`src/rtl/adp_seg_pkg.sv`:
```
// Shared types and widths for the adaptive-threshold segmentation frame controller.
// Provides the input FSM states, config bundle and a saturating counter helper.
package adp_seg_pkg;

    localparam int GAIN_W = 5;
    localparam int CNT_W  = 12;
    localparam int FCNT_W = 16;

    typedef enum logic [1:0] {
        S_IDLE,
        S_WAIT,
        S_LINE,
        S_HBLK
    } state_t;

    typedef struct packed {
        logic [GAIN_W-1:0] gain;
        logic              bypass;
    } cfg_t;

    // Geometry counters stick at all-ones instead of wrapping, so an
    // oversized line or frame can never alias back to a legal length.
    function automatic logic [CNT_W-1:0] sat_inc(input logic [CNT_W-1:0] v);
        return (&v) ? v : v + 1'b1;
    endfunction

endpackage

```
`src/rtl/adp_seg_frame_ctrl_if.sv`:
```
// Run-time configuration handshake for the segmentation frame controller.
// master: cfg_valid/cfg_gain/cfg_bypass out, cfg_ready in; slave: the reverse.
interface adp_seg_frame_ctrl_if;
    import adp_seg_pkg::*;

    logic              cfg_valid;
    logic              cfg_ready;
    logic [GAIN_W-1:0] cfg_gain;
    logic              cfg_bypass;

    modport master (
        output cfg_valid,
        output cfg_gain,
        output cfg_bypass,
        input  cfg_ready
    );

    modport slave (
        input  cfg_valid,
        input  cfg_gain,
        input  cfg_bypass,
        output cfg_ready
    );

endinterface

```
`src/rtl/adp_seg_border_mask.sv`:
```
// Output-side border blanking: tracks x/y of the datapath stream and zeroes the
// invalid 1-pixel border of the 3x3 result. Ports: seg_* stream in, bypass in,
// out_* (all delayed one cycle) out.
module adp_seg_border_mask
    import adp_seg_pkg::*;
#(
    parameter logic [CNT_W-1:0] H_DISP = 12'd640,
    parameter logic [CNT_W-1:0] V_DISP = 12'd480
) (
    input  logic       clk,
    input  logic       rst,
    input  logic       seg_vsync,
    input  logic       seg_hsync,
    input  logic       seg_de,
    input  logic [7:0] seg_data,
    input  logic       bypass,
    output logic       out_vsync,
    output logic       out_hsync,
    output logic       out_de,
    output logic [7:0] out_data
);

    logic [CNT_W-1:0] x_out;
    logic [CNT_W-1:0] y_out;
    logic             vs_rise;
    logic             de_fall;
    logic             border;
    logic [7:0]       pix;

    // The delayed out_vsync/out_de double as the previous-cycle samples.
    assign vs_rise = seg_vsync & ~out_vsync;
    assign de_fall = ~seg_de & out_de;

    assign border = (x_out == '0)
                  | (x_out == H_DISP - 12'd1)
                  | (y_out == '0)
                  | (y_out == V_DISP - 12'd1);

    assign pix = (seg_de & (~border | bypass)) ? seg_data : 8'h00;

    always_ff @(posedge clk or posedge rst) begin
        if (rst) begin
            out_vsync <= 1'b0;
            out_hsync <= 1'b0;
            out_de    <= 1'b0;
            out_data  <= 8'h00;
            x_out     <= '0;
            y_out     <= '0;
        end else begin
            out_vsync <= seg_vsync;
            out_hsync <= seg_hsync;
            out_de    <= seg_de;
            out_data  <= pix;
            if (vs_rise) begin
                x_out <= '0;
                y_out <= '0;
            end else if (seg_de) begin
                x_out <= sat_inc(x_out);
            end else if (de_fall) begin
                x_out <= '0;
                y_out <= sat_inc(y_out);
            end
        end
    end

endmodule

```
`src/rtl/adp_seg_frame_ctrl.sv`:
```
// Frame-level controller: input geometry FSM, config shadowing at frame start,
// frame counting, sticky geometry errors and the output border mask.
// Ports: clk/rst, Y_* input sync, seg_* datapath stream, cfg handshake (slave),
// err_clr; gain_act, out_*, frame_cnt, frame_done, err_hlen, err_vlen.
module adp_seg_frame_ctrl
    import adp_seg_pkg::*;
#(
    parameter logic [CNT_W-1:0]  H_DISP   = 12'd640,
    parameter logic [CNT_W-1:0]  V_DISP   = 12'd480,
    parameter logic [GAIN_W-1:0] GAIN_RST = 5'd25
) (
    input  logic              clk,
    input  logic              rst,
    input  logic              Y_vsync,
    input  logic              Y_hsync,
    input  logic              Y_de,
    input  logic              seg_vsync,
    input  logic              seg_hsync,
    input  logic              seg_de,
    input  logic [7:0]        seg_data,
    adp_seg_frame_ctrl_if.slave cfg,
    input  logic              err_clr,
    output logic [GAIN_W-1:0] gain_act,
    output logic              out_vsync,
    output logic              out_hsync,
    output logic              out_de,
    output logic [7:0]        out_data,
    output logic [FCNT_W-1:0] frame_cnt,
    output logic              frame_done,
    output logic              err_hlen,
    output logic              err_vlen
);

    state_t           state;
    state_t           state_n;
    logic [CNT_W-1:0] x_in;
    logic [CNT_W-1:0] x_n;
    logic [CNT_W-1:0] y_in;
    logic [CNT_W-1:0] y_n;
    logic             vs_q;
    logic             de_q;
    logic             hs_q;
    logic             vs_rise;
    logic             de_rise;
    logic             line_end;
    logic             close;
    logic             hlen_set;
    logic             vlen_set;

    cfg_t             pend;
    logic             pend_valid;
    cfg_t             act;
    logic             ready;
    logic             accept;

    assign vs_rise  = Y_vsync & ~vs_q;
    assign de_rise  = Y_de & ~de_q;
    // A line also ends if hsync arrives while de is still high.
    assign line_end = (~Y_de & de_q) | (Y_hsync & ~hs_q);

    always_ff @(posedge clk or posedge rst) begin
        if (rst) begin
            state <= S_IDLE;
            x_in  <= '0;
            y_in  <= '0;
            vs_q  <= 1'b0;
            de_q  <= 1'b0;
            hs_q  <= 1'b0;
        end else begin
            state <= state_n;
            x_in  <= x_n;
            y_in  <= y_n;
            vs_q  <= Y_vsync;
            de_q  <= Y_de;
            hs_q  <= Y_hsync;
        end
    end

    always_comb begin
        state_n  = state;
        x_n      = x_in;
        y_n      = y_in;
        close    = 1'b0;
        hlen_set = 1'b0;
        vlen_set = 1'b0;
        unique case (state)
            S_IDLE: begin
                if (vs_rise) begin
                    state_n = S_WAIT;
                    y_n     = '0;
                end
            end
            S_WAIT, S_HBLK: begin
                if (vs_rise) begin
                    state_n  = S_WAIT;
                    close    = 1'b1;
                    vlen_set = (y_in != V_DISP);
                    y_n      = '0;
                end else if (de_rise) begin
                    state_n = S_LINE;
                    x_n     = 12'd1;
                    y_n     = sat_inc(y_in);
                end
            end
            S_LINE: begin
                if (line_end) begin
                    state_n  = S_HBLK;
                    hlen_set = (x_in != H_DISP);
                end else if (Y_de) begin
                    x_n = sat_inc(x_in);
                end
            end
            default: state_n = S_IDLE;
        endcase
    end

    // A new error in the same cycle as err_clr keeps the flag set.
    always_ff @(posedge clk or posedge rst) begin
        if (rst) begin
            frame_cnt  <= '0;
            frame_done <= 1'b0;
            err_hlen   <= 1'b0;
            err_vlen   <= 1'b0;
        end else begin
            frame_done <= close;
            if (close) begin
                frame_cnt <= frame_cnt + 16'd1;
            end
            err_hlen <= hlen_set | (err_hlen & ~err_clr);
            err_vlen <= vlen_set | (err_vlen & ~err_clr);
        end
    end

    assign accept        = cfg.cfg_valid & ready;
    assign cfg.cfg_ready = ready;
    assign gain_act      = act.gain;

    // ready stays low through the apply cycle and returns one cycle later.
    always_ff @(posedge clk or posedge rst) begin
        if (rst) begin
            pend       <= '0;
            pend_valid <= 1'b0;
            act        <= '{gain: GAIN_RST, bypass: 1'b0};
            ready      <= 1'b1;
        end else begin
            ready <= ~pend_valid & ~accept;
            if (vs_rise) begin
                if (accept) begin
                    act <= '{gain: cfg.cfg_gain, bypass: cfg.cfg_bypass};
                end else if (pend_valid) begin
                    act        <= pend;
                    pend_valid <= 1'b0;
                end
            end else if (accept) begin
                pend       <= '{gain: cfg.cfg_gain, bypass: cfg.cfg_bypass};
                pend_valid <= 1'b1;
            end
        end
    end

    adp_seg_border_mask #(
        .H_DISP (H_DISP),
        .V_DISP (V_DISP)
    ) u_mask (
        .clk       (clk),
        .rst       (rst),
        .seg_vsync (seg_vsync),
        .seg_hsync (seg_hsync),
        .seg_de    (seg_de),
        .seg_data  (seg_data),
        .bypass    (act.bypass),
        .out_vsync (out_vsync),
        .out_hsync (out_hsync),
        .out_de    (out_de),
        .out_data  (out_data)
    );

endmodule

```
`src/flat_wrapper.sv`:
```
// flat-port wrapper written by rule: the top's interface ports become plain ports
module adp_seg_frame_ctrl_flat import adp_seg_pkg::*;
#(
    parameter logic [CNT_W-1:0]  H_DISP   = 12'd640,
    parameter logic [CNT_W-1:0]  V_DISP   = 12'd480,
    parameter logic [GAIN_W-1:0] GAIN_RST = 5'd25
)
  (clk, rst, Y_vsync, Y_hsync, Y_de, seg_vsync, seg_hsync, seg_de, seg_data, err_clr, gain_act, out_vsync, out_hsync, out_de, out_data, frame_cnt, frame_done, err_hlen, err_vlen, cfg_cfg_valid, cfg_cfg_gain, cfg_cfg_bypass, cfg_cfg_ready);
  adp_seg_frame_ctrl_if cfg_i ();
  input  logic clk;
  input  logic rst;
  input  logic Y_vsync;
  input  logic Y_hsync;
  input  logic Y_de;
  input  logic seg_vsync;
  input  logic seg_hsync;
  input  logic seg_de;
  input  logic [7:0] seg_data;
  input  logic err_clr;
  output logic [GAIN_W-1:0] gain_act;
  output logic out_vsync;
  output logic out_hsync;
  output logic out_de;
  output logic [7:0] out_data;
  output logic [FCNT_W-1:0] frame_cnt;
  output logic frame_done;
  output logic err_hlen;
  output logic err_vlen;
  input wire logic [$bits(cfg_i.cfg_valid)-1:0] cfg_cfg_valid;
  input wire logic [$bits(cfg_i.cfg_gain)-1:0] cfg_cfg_gain;
  input wire logic [$bits(cfg_i.cfg_bypass)-1:0] cfg_cfg_bypass;
  output wire logic [$bits(cfg_i.cfg_ready)-1:0] cfg_cfg_ready;
  assign cfg_i.cfg_valid = cfg_cfg_valid;
  assign cfg_i.cfg_gain = cfg_cfg_gain;
  assign cfg_i.cfg_bypass = cfg_cfg_bypass;
  assign cfg_cfg_ready = cfg_i.cfg_ready;
  adp_seg_frame_ctrl #(.H_DISP(H_DISP), .V_DISP(V_DISP), .GAIN_RST(GAIN_RST)) u_core (.clk(clk), .rst(rst), .Y_vsync(Y_vsync), .Y_hsync(Y_hsync), .Y_de(Y_de), .seg_vsync(seg_vsync), .seg_hsync(seg_hsync), .seg_de(seg_de), .seg_data(seg_data), .cfg(cfg_i), .err_clr(err_clr), .gain_act(gain_act), .out_vsync(out_vsync), .out_hsync(out_hsync), .out_de(out_de), .out_data(out_data), .frame_cnt(frame_cnt), .frame_done(frame_done), .err_hlen(err_hlen), .err_vlen(err_vlen));
endmodule
```
`config.mk`:
```
export PLATFORM = asap7
export DESIGN_NAME = adp_seg_frame_ctrl_flat
export DESIGN_NICKNAME = d
export VERILOG_FILES = /design/src/rtl/adp_seg_pkg.sv /design/src/rtl/adp_seg_frame_ctrl_if.sv /design/src/rtl/adp_seg_border_mask.sv /design/src/rtl/adp_seg_frame_ctrl.sv /design/src/flat_wrapper.sv
export SDC_FILE = /design/constraint.sdc
export NUM_CORES = 1
export LEC_CHECK = 0
export BUFFER_PORTS_ARGS = -buffer_cell BUFx2_ASAP7_75t_R
export CELL_PAD_IN_SITES_DETAIL_PLACEMENT = 0
export CELL_PAD_IN_SITES_GLOBAL_PLACEMENT = 1
export CORE_MARGIN = 1
export CORE_UTILIZATION = 53
export CORNER = WC
export CTS_BUF_LIST = BUFx8_ASAP7_75t_R
export DETAILED_ROUTE_END_ITERATION = 16
export GPL_TIMING_DRIVEN = 0
export PLACE_DENSITY = 0.95
export SLEW_MARGIN = 20
export SYNTH_ARGS = -nofsm -noshare
export SYNTH_HDL_FRONTEND = slang
export SYNTH_SLANG_ARGS = --single-unit
```
`constraint.sdc`:
```
# times in ps, capacitances in fF
create_clock -name clk -period 1215 [get_ports clk]
set_input_delay 0 -clock clk [delete_from_list [all_inputs] [get_ports clk]]
set_output_delay 0 -clock clk [all_outputs]
set_load 10 [all_outputs]
```
==> results of run 1 <==
-- cell usage after synthesis (all sizes together) (3+ instances only) --
master | n | share of area
AND2 | 31 | 0.036
AND3 | 38 | 0.044
AND4 | 19 | 0.025
AND5 | 10 | 0.015
AO21 | 38 | 0.044
AO221 | 4 | 0.0077
AOI21 | 10 | 0.015
BUF | 20 | 0.019
DFFASRHQN | 97 | 0.48
INV | 83 | 0.048
NAND2 | 31 | 0.036
NOR2 | 27 | 0.031
NOR3 | 3 | 0.0063
OA21 | 24 | 0.032
OA211 | 7 | 0.011
OAI21 | 8 | 0.012
OR2 | 9 | 0.010
OR3 | 30 | 0.034
OR4 | 15 | 0.020
OR5 | 10 | 0.015
XNOR2 | 22 | 0.048
-- routing by layer --
| layer | routed length, um | GRT usage |
|---|---|---|
| M2 | 551 | 0.216 |
| M3 | 745 | 0.194 |
| M4 | 124 | 0.0222 |
| M5 | 36 | 0.0282 |
| M6 | 0 | 0 |
| M7 | 0 | 0 |
-- how the worst max path moves through the flow --
stage | from | end | slack [ps] | cells past startpoint
after global placement | rst | u_core.gain_act[4] | 429 | 2
after floorplan | rst | u_core.cfg.cfg_ready | 615 | 1
after detailed placement | u_core.u_mask.y_out[0] | u_core.u_mask.y_out[4] | 727 | 7
after CTS | u_core.u_mask.y_out[0] | u_core.u_mask.y_out[10] | 722 | 7
after global routing | u_core.u_mask.y_out[0] | u_core.u_mask.y_out[4] | 713 | 7
final | u_core.u_mask.y_out[0] | u_core.u_mask.y_out[4] | 718 | 7
-- per-stage QoR --
step | hold slack [ps] | cell area (sq um) | setup WS, ps
2_1_floorplan | -18.9 | 80.4 | 615
3_3_place_gp | 7.04 | 87.3 | 429
3_5_place_dp | 7.35 | 88.2 | 727
4_1_cts | 0.203 | 94.3 | 722
5_1_grt | 0.550 | 94.4 | 713
6_report | 4.00 | 94.4 | 718
-- sequential cells by signal (all words and copies together), names as in the netlist, 2 cells and up --
signal / flops
u_core.y_in: 12
u_core.u_mask.out_data: 8
u_core.state: 2
u_core.u_mask.x_out: 12
u_core.u_mask.y_out: 12
u_core.pend: 6
u_core.frame_cnt: 16
u_core.x_in: 12
u_core.gain_act: 5
-- final cells by class --
type / instances / area [sq um] / share of cell area
inverters: 83 / 3.67 / 0.0389
clock buffers: 11 / 1.92 / 0.0204
repair buffers: 116 / 9.14 / 0.0969
plain buffers: 20 / 1.47 / 0.0156
flip-flops and latches: 97 / 36.8 / 0.390
multi-input cells: 340 / 34.3 / 0.364
well taps: 88 / 2.57 / 0.0272
tie cells: 97 / 4.24 / 0.0450
clock inverters: 5 / 0.262 / 0.00278
-- critical path, stage by stage, from the launching register on --
cell and delay [ps]:
DFFASRHQNx1 125, OR5x1 81, BUFx2 45, OR5x1 81, BUFx3 46, AND4x1 36, XNOR2x1 18, AND2x2 34
-- logic make-up after synthesis --
| family | share of synthesized area |
|---|---|
| simple gates | 0.275 |
| buf+inv | 0.0669 |
| flops | 0.482 |
| compound gates | 0.127 |
| xor+xnor | 0.0482 |
| other cells | 0.000574 |
-- power by group through the flow --
stage | clock (mW) | combinational [mW] | sequential (mW)
finish | 0.0485 | 0.0876 | 0.0827
global route | 0.0519 | 0.0911 | 0.0837
CTS | 0.0495 | 0.0876 | 0.0826
detailed placement | 0 | 0.0850 | 0.0839
global placement | 0 | 0.0834 | 0.0838
floorplan | 0 | 0.0708 | 0.0823
-- cells in the final DEF (no fill, tap or decap), drive strengths merged --
| master | n |
|---|---|
| BUF | 147 |
| DFFASRHQN | 97 |
| TIEHI | 97 |
| INV | 88 |
| AND3 | 38 |
| AO21 | 38 |
| NAND2 | 31 |
| AND2 | 31 |
| OR3 | 30 |
| NOR2 | 27 |
| OA21 | 24 |
| XNOR2 | 22 |
| AND4 | 19 |
| OR4 | 15 |
| OR5 | 10 |
| AOI21 | 10 |
| AND5 | 10 |
| OR2 | 9 |
| OAI21 | 8 |
| OA211 | 7 |
| AO221 | 4 |
| NOR3 | 3 |
| NAND3 | 1 |
| AO32 | 1 |
| AOI22 | 1 |
| AO22 | 1 |
-- timing repair --
item / 4_1_cts / 5_1_grt
hold endpoints to repair: 79 / 1
hold buffers: 53 / 1
setup buffers: 0 / 0
==> metrics.md, run 1 <==
| Metric | Value |
|---|---|
| Synth warn | 1 |
| Crit path required time | approximately 1300 ps |
| Pwr Density | around 2300 nW/um^2 |
| Post-CTS sizing | 0 |
| Die Height | 14.0 um |
| Max-cap violation count | 0 |
| Slew Limit Headroom | 0.487 |
| Final Critical Period | about 500 ps |
| Switch share | 0.402 |
| Max Slew Vio Count | 0 |
| Synth Instances | around 540 |
| Die area | around 200 sq um |
| Detailed Route WL | roughly 1500 um |
| DP HPWL | just over 1000 um |
| Hold path depth | 4 |
| Comb pwr share | 0.400 |
| Number of CTS-inserted buffers | 9 |
| Clock Power Share | 0.222 |
| Part of the Yosys area used for sequential elements | 0.482 |
| Fin util | 0.666 |
| RR Endpoint | u_core.u_mask.y_out[4] |
| Fillers | around 730 |
| Worst reg2reg path startpoint | u_core.u_mask.y_out[0] |
| Port buffer count | between 50 and 60 |
| Clock root cell | BUFx8 |
| Top Ports | 60 |
| Number of inserted diodes | 0 |
| VDD IR-drop max | ~0.0009 V |
| Worst r2r path cells | 7 |
| Residual DRC | 0 |
| Worst Setup End Kind | register |
| Pre-antenna DRT Iters | 4 |
| Syn avg cell area | 0.141 sq um |
| Starting Density | 0.538 |
| Clock transition at path regs | 26 ps |
| Routability congestion estimate from global placement | 0.522 |
| Vias in the first global route | 5,310 |
| Clock Skews | 5.14 ps |
| WL per Instance | 1.70 um |
| Top_reg_cell synth | DFFASRHQNx1 |
| Longest Clk Path Bufs | 2 |
| Post-route ant nets | 0 |
| Type of origin of the critical path | register |
| Nets@finish | around 790 |
| Total GRT Usage | 0.0941 |
| Tcrit/Tclk final | 0.409 |
| Post-route insts no fill | between 800 and 900 |
| Tot Pwr | about 0.22 mW |
| Total grt overflow | 0 |
| Synth Register Bits | 97 |
| RSZ-0062 raised after global routing | false |
| Seq pwr share | 0.378 |
| Type of the most critical hold path | input pin to register |
| LEAKAGE | roughly 960 nW |
| CTS Sinks | 97 |
| Slew @ Worst Pin | about 160 ps |
| Pin count of the biggest net entering global routing | 30 |
| Synth cell types | 28 |
| Sw Pwr | 0.0879 mW |
| Ys async rst share | 1.00 |
| TritonCTS clock tree | built |
| Sink of the worst hold path | u_core.u_mask.out_data[0] |
| DR vias/cell | roughly 6.7 |
| Rows | 44 |
| Worst-Skew Late Latency | roughly 80 ps |
| Hold Crit Start | seg_data[0] |
| Critical path arrival | about 550 ps |
| Vias | around 5.8k |
| Cell-internal power | roughly 0.13 mW |
| Placed cell count | ~790 |
| Synthesis-to-layout area growth | 23.8% |
| Crit Path Class | register to register |
| H-tree levels | 3 |
| Status | finished clean |
| Share of cells above drive strength 1 | 0.304 |
| Die X | 14.0 um |
| 1st-iter DRT viols | between 150 and 200 |
| Final hold vios | 0 |
| Core region area | 142 sq um |
| Setup TNS | 0 ps |
| First-pass GRT wire length | around 2400 um |
| Final setup viols | 0 |
| Max Fclk | between 2000 and 2500 MHz |
| R2R Setup Slk | just over 700 ps |
| Synthesized area | around 76 sq um |
| Crit path max fanout | 10 |
Note: power is estimated with default switching activity, not from simulation.
==> run 2: changes to the inputs <==
CORE_UTILIZATION = 49   (was 53)
PLACE_DENSITY = 0.89   (was 0.95)
clock period = 488 ps   (was 1215 ps; I/O delays follow)
==> run 2 against run 1 <==
Net effect:
- first-iteration DRC count is 18% lower
- total power grew to 2.6 times the previous value
- count of clock-buffer cells in the layout is 3 higher
- sequential share of layout area is 0.29 points lower
- hold slack worse by 1.4 ps
- final cell count is 0.82% higher
- fmax is 4.0% higher
- clock power grew to 2.8 times the previous value
- sequential power is 150% higher
- non-clock buffer count is 5 higher
- clock skew is 0.68 ps higher
- critical path type unchanged
- critical endpoint is now u_core.u_mask.y_out[10]
- largest cell class unchanged
==> metrics.md, run 2 (synthesis results as in run 1) <==
| Metric | Value |
|---|---|
| Worst setup endpoint | u_core.u_mask.y_out[10] |
| Largest Register | u_core.frame_cnt |
| Fin util | 0.630 |
| Number of CTS-inserted buffers | 9 |
| Clock transition at path regs | approximately 26 ps |
| Port buffer count | slightly below 60 |
| Worst-Skew Late Latency | between 70 and 80 ps |
| Commonest non-fill, non-tap cells in the layout | 137 x BUFx2, 97 x DFFASRHQNx1, 97 x TIEHIx1, 83 x INVx1 |
| Type of origin of the critical path | register |
| Post-route insts no fill | ~860 |
| CTS Sinks | 97 |
| WL per Instance | around 1.7 um |
| Most common cell after layout, fill and taps aside | BUFx2 |
| Post-route ant nets | 0 |
| Longest Clk Path Bufs | 2 |
| WHS | approximately 2.6 ps |
| First-pass GRT wire length | about 2500 um |
| Vias in the first global route | between 5k and 6k |
| Final setup viols | 0 |
| Status | finished clean |
| Nets@finish | between 700 and 800 |
| Placed cell count | between 700 and 800 |
| Vias | around 5.6k |
| Max Fclk | approximately 2100 MHz |
| Pwr Density | between 5000 and 6000 nW/um^2 |
| Type of the most critical hold path | input pin to register |
| Number of inserted diodes | 0 |
| DR vias/cell | roughly 6.5 |
| Starting Density | 0.505 |
| Placement Cell Area | ~90 sq um |
| Rows | 45 |
| Routability congestion estimate from global placement | around 0.52 |
| Critical path arrival | between 500 and 600 ps |
| Total grt overflow | 0 |
| RR Endpoint | u_core.u_mask.y_out[10] |
| Fillers | approximately 800 |
| Pin count of the biggest net entering global routing | 37 |
| R2R Setup Slk | ~10 ps |
| Tcrit/Tclk final | 0.979 |
| RSZ-0062 raised after global routing | false |
| Max reg flops | 16 |
| Clock Skews | around 5.8 ps |
| Residual DRC | 0 |
| Die area | 209 sq um |
| Die Height | 14.5 um |
| Core region area | around 150 sq um |
| Share of cells above drive strength 1 | 0.310 |
| Crit path from | u_core.u_mask.y_out[4] |
| Total GRT Usage | 0.0885 |
| Crit Path Class | register to register |
| Crit path max fanout | 10 |
| DP HPWL | between 1000 and 1500 um |
| Max Slew Vio Count | 0 |
| Detailed Route WL | between 1000 and 1500 um |
| Final Critical Period | 478 ps |
| Worst Setup End Kind | register |
| Clock root cell | BUFx8 |
| Worst reg2reg path startpoint | u_core.u_mask.y_out[4] |
| H-tree levels | 3 |
| Top Ports | 60 |
| Final hold vios | 0 |
| Crit path required time | ~540 ps |
| Slew @ Worst Pin | 180 ps |
| LEAKAGE | around 1000 nW |
| 1st-iter DRT viols | 150 |
| Max-cap violation count | 0 |
| Die X | 14.5 um |
| Fin area | ~95 sq um |
| Synthesis-to-layout area growth | 24.7% |
| Pre-antenna DRT Iters | 2 |
| Tot Pwr | between 0.5 and 0.6 mW |
| Worst r2r path cells | 7 |
| TritonCTS clock tree | built |
| VDD IR-drop max | around 0.0021 V |
| Slew Limit Headroom | 0.439 |
-- run 2: metal layers --
layer,vias up,global-route usage,wire [um]
M1,2180,-,-
M2,3171,0.210,576
M3,267,0.177,756
M4,29,0.0238,117
M5,0,0.0222,31
M6,0,0,0
M7,-,0,0
-- run 2: per-stage QoR --
step | TNS [ps] | setup slack (ps)
finish | 0 | 10.0
global route | 0 | 0.836
CTS | 0 | 3.83
detailed placement | -12.1 | -2.44
global placement | 0 | 3.41
floorplan | 0 | 21.5
-- run 2: worst min-delay path by stage --
| stage | slack [ps] | endpoint | cells past startpoint | start |
|---|---|---|---|---|
| after floorplan | -19 | u_core.de_q | 0 | Y_de |
| after global placement | 7 | u_core.u_mask.out_hsync | 1 | seg_hsync |
| after detailed placement | 7 | u_core.u_mask.out_hsync | 1 | seg_hsync |
| after CTS | 0.4 | u_core.hs_q | 4 | Y_hsync |
| after global routing | 0.4 | u_core.u_mask.out_data[0] | 4 | seg_data[0] |
| final | 3 | u_core.u_mask.out_data[0] | 4 | seg_data[0] |
-- run 2: power by group --
part | total [mW] | internal [mW] | switching (mW)
sequential | 0.205 | 0.178 | 0.0273
clock | 0.137 | 0.0768 | 0.0601
combinational | 0.218 | 0.0848 | 0.133
total | 0.560 | 0.339 | 0.220
-- run 2: layout make-up --
| type | count | area (sq um) | area share |
|---|---|---|---|
| Timing Repair Buffer | 121 | 9.33 | 0.0982 |
| Tie cell | 97 | 4.24 | 0.0446 |
| Clock buffer | 14 | 2.45 | 0.0258 |
| Multi-Input combinational cell | 340 | 34.3 | 0.361 |
| Tap cell | 90 | 2.62 | 0.0276 |
| Sequential cell | 97 | 36.8 | 0.387 |
| Buffer | 20 | 1.53 | 0.0161 |
| Inverter | 83 | 3.69 | 0.0388 |
| Clock inverter | 2 | 0.117 | 0.00123 |
-- run 2: critical path: stages, from the launching register on --
cell and delay [ps]:
DFFASRHQNx1 114, OR5x1 80, BUFx2 46, OR5x1 84, BUFx6f 39, AND4x1 32
XNOR2x1 19, AND2x2 34
-- run 2: repair_timing --
item,in CTS,in global routing
hold endpoints to repair,64,1
pin swaps,0,1
gates resized for setup,0,1
setup endpoints to repair,8,11
setup buffers,1,5
hold buffers,53,1
==> run 3: changes to the inputs <==
ABC_AREA = 1   (was default)
CORE_UTILIZATION = 50   (was 49)
PLACE_DENSITY = 0.9   (was 0.89)
==> run 3 against run 2 <==
Net effect:
- sequential share of layout area decreased by 4.7 points
- sequential cell count unchanged
- total power is 7.2% higher
- register-to-register slack better by 8 ps
- design area grew 14%
- combinational power increased by 17%
- non-clock buffer count is 7 higher
- clock skew decreased by 0.55 ps
- synthesized cell count rose by 19%
- final cell count is 14% higher
- critical path type unchanged
==> metrics.md, run 3 <==
| Metric | Value |
|---|---|
| Longest Clk Path Bufs | 2 |
| Crit path from | u_core.state[0] |
| Critical path arrival | just over 500 ps |
| CP max stage delay | about 110 ps |
| Status | finished clean |
| Seq pwr share | 0.362 |
| Ys async rst share | 1.00 |
| Total GRT Usage | 0.0875 |
| Yosys top cell area share | 0.420 |
| Type of the most critical hold path | input pin to register |
| VDD IR-drop max | roughly 0.0022 V |
| Synthesis-to-layout area growth | 23.7% |
| Largest area contributor in the netlist | DFFASRHQNx1 |
| LEAKAGE | 1030 nW |
| Most common cell after layout, fill and taps aside | BUFx2 |
| Hold Crit Start | cfg_cfg_gain[1] |
| Number of CTS-inserted buffers | 9 |
| Crit path required time | 537 ps |
| Clock Skews | around 5.3 ps |
| Share of cells above drive strength 1 | 0.257 |
| Total grt overflow | 0 |
| Crit path max fanout | 10 |
| Nets@finish | 907 |
| 1st-iter DRT viols | 150 |
| Syn avg cell area | roughly 0.14 sq um |
| Synth Instances | around 650 |
| GR M2 Demand/Resource | 0.196 |
| Synth Register Bits | 97 |
| Fin util | 0.634 |
| Commonest non-fill, non-tap cells in the layout | 136 x BUFx2, 118 x INVx1, 97 x DFFASRHQNx1, 97 x TIEHIx1, 86 x NAND2x1 |
| PnR worst setup slack | about 19 ps |
| Type of origin of the critical path | register |
| Routed M2 length | between 500 and 600 um |
| RSZ-0062 raised after global routing | false |
| Worst Setup End Kind | register |
| Synth cell types | 36 |
| M3 WL | 847 um |
| Core region area | 171 sq um |
| Cell-internal power | ~0.34 mW |
| TritonCTS clock tree | built |
| Rows | 48 |
| Clock Power Share | 0.215 |
| Switch share | 0.434 |
| DR vias/cell | just over 6 |
| Max Slew Vio Count | 0 |
| Die X | about 15 um |
| Die area | about 230 sq um |
| GRT Max-Usage Layer | M2 |
| Top Ports | 60 |
| Routed wl M4 | 112 um |
| Clock transition at path regs | around 29 ps |
| Clock root cell | BUFx8 |
| Slew Limit Headroom | 0.571 |
| Starting Density | 0.512 |
| Cell family with most CP delay | buffers and inverters |
| Final hold vios | 0 |
| Vias | between 6k and 7k |
| Max-cap violation count | 0 |
| First-pass GRT wire length | around 2700 um |
| Slowest cell on the critical path | DFFASRHQNx1 |
| Buffers & Inverters on Critical Path | 2 |
| Pwr Density | about 5500 nW/um^2 |
| Tcrit/Tclk final | 0.962 |
| Fillers | between 800 and 900 |
| Pre-CTS WS | -11.9 ps |
| H-tree levels | 3 |
| Routability congestion estimate from global placement | approximately 0.56 |
| M4 track utilization from global routing | 0.0156 |
| Pre-antenna DRT Iters | 4 |
| WL per Instance | roughly 1.6 um |
| Ranking of synthesized cells by area | DFFASRHQNx1 42%, NAND2x1 8.7%, NOR2x1 7.1% |
| Max reg flops | 16 |
| Detailed Route WL | 1590 um |
| Top_reg_cell synth | DFFASRHQNx1 |
| DP HPWL | approximately 1200 um |
| Top-count cell post-synth | INVx1 |
| Synthesized area | about 87 sq um |
| Max Fclk | roughly 2100 MHz |
| M3 usage | 0.188 |
| Residual DRC | 0 |
| Comb pwr share | 0.423 |
| Sw Pwr | 0.261 mW |
| Final Critical Period | between 400 and 500 ps |
| Port buffer count | 59 |
| Largest Register | u_core.frame_cnt |
| Worst-Skew Late Latency | between 70 and 80 ps |
| Die Height | 15.2 um |
| Top cell by count, worst path | BUFx2 |
| Synth warn | 1 |
| Slew @ Worst Pin | roughly 140 ps |
| Post-synth top cells | 119 x INVx1, 97 x DFFASRHQNx1, 87 x NAND2x1 |
| Pin count of the biggest net entering global routing | 36 |
| Crit Path Class | register to register |
| Tot Pwr | roughly 0.60 mW |
| Number of inserted diodes | 0 |
| Critical path, cell by cell | NAND2x1, AO32x1, BUFx2, BUFx2, NOR2x1, AOI21x1 |
| Final setup viols | 0 |
| Vias in the first global route | a little under 6k |
| Part of the Yosys area used for sequential elements | 0.420 |
| Post-route ant nets | 0 |
| CTS Sinks | 97 |
| Worst reg2reg path startpoint | u_core.state[0] |
## run 3: changes by cell type after synthesis, moves of 11 or more
| cell | change |
|---|---|
| AND2x2 | -14 |
| AND4x1 | -11 |
| INVx1 | +36 |
| NAND2x1 | +56 |
| NAND3x1 | +29 |
| NOR2x1 | +44 |
| NOR3x1 | +15 |
| OA21x2 | -12 |
| OAI21x1 | +24 |
| OR3x1 | -18 |
| OR4x1 | -12 |
| XNOR2x2 | -12 |
| XOR2x2 | +14 |
## run 3: cell families (layout without fill, tap and decap cells)
kind of cell,Yosys count,in the layout,synth area share
AND/OR/NAND/NOR,286,286,0.338
buffers and inverters,142,288,0.0819
AO/OA/AOI/OAI,105,105,0.132
flip-flops,97,97,0.420
XOR/XNOR,14,14,0.0257
adder cells (fa/ha/maj),1,1,0.00150
other,1,97,0.000500
## run 3: repair_timing
item / 4_1_cts / 5_1_grt
hold buffers: 58 / 0
setup buffers: 4 / 6
gates resized for setup: 2 / 3
setup endpoints to repair: 14 / 27
endpoints found under the hold margin: 72 / 0
gates cloned: 0 / 0
pin swaps: 2 / 2
## run 3: area by class of cell
| type | instances | area, sq um | area share |
|---|---|---|---|
| buffer | 18 | 1.46 | 0.0135 |
| clock buffer | 9 | 1.57 | 0.0146 |
| clock inverter | 7 | 1.39 | 0.0128 |
| inverter | 124 | 5.77 | 0.0534 |
| multi-input combinational | 406 | 43.9 | 0.405 |
| sequential | 97 | 36.8 | 0.340 |
| tap | 96 | 2.80 | 0.0259 |
| tie | 97 | 4.24 | 0.0392 |
| timing repair buffer | 130 | 10.3 | 0.0954 |
## run 3: path summary, 6_finish.rpt
check | end | slack, ps | cells after the start
max | u_core.y_in[11] | 19 | 6
min | u_core.pend[2] | 5 | 4
max reg2reg | u_core.y_in[11] | 19 | 6
min reg2reg | u_core.u_mask.x_out[1] | 94 | 1
max in group asynchronous | u_core.gain_act[0] | 378 | 6
min in group asynchronous | u_core.vs_q | 7 | 5
## run 3: metrics by stage
stage | cell area, sq um | setup TNS (ps) | hold slack (ps) | instances
floorplan | 91.7 | 0 | -18.9 | 742
global placement | 98.8 | 0 | 6.95 | 897
detailed placement | 99.8 | -42.2 | 7.16 | 900
CTS | 108 | 0 | 2.09 | 978
global route | 108 | 0 | 2.45 | 984
finish | 108 | 0 | 5.36 | 984
## run 3: tightest hold or removal path, stage by stage
cell and delay, ps:
BUFx2 23, BUFx2 29, BUFx2 28, AO21x1 30
## run 3: power by group through the flow
stage / Sequential [mW] / Clock (mW) / Combinational [mW]
2_1_floorplan: 0.219 / 0 / 0.204
3_3_place_gp: 0.222 / 0 / 0.235
3_5_place_dp: 0.222 / 0 / 0.241
4_1_cts: 0.218 / 0.131 / 0.250
5_1_grt: 0.220 / 0.138 / 0.265
6_report: 0.217 / 0.129 / 0.254
## run 3: metal layers
| layer | up-vias | part of all wire |
|---|---|---|
| M7 | - | 0 |
| M6 | 0 | 0 |
| M5 | 0 | 0.031 |
| M4 | 51 | 0.071 |
| M3 | 296 | 0.53 |
| M2 | 3364 | 0.36 |
| M1 | 2405 | - |
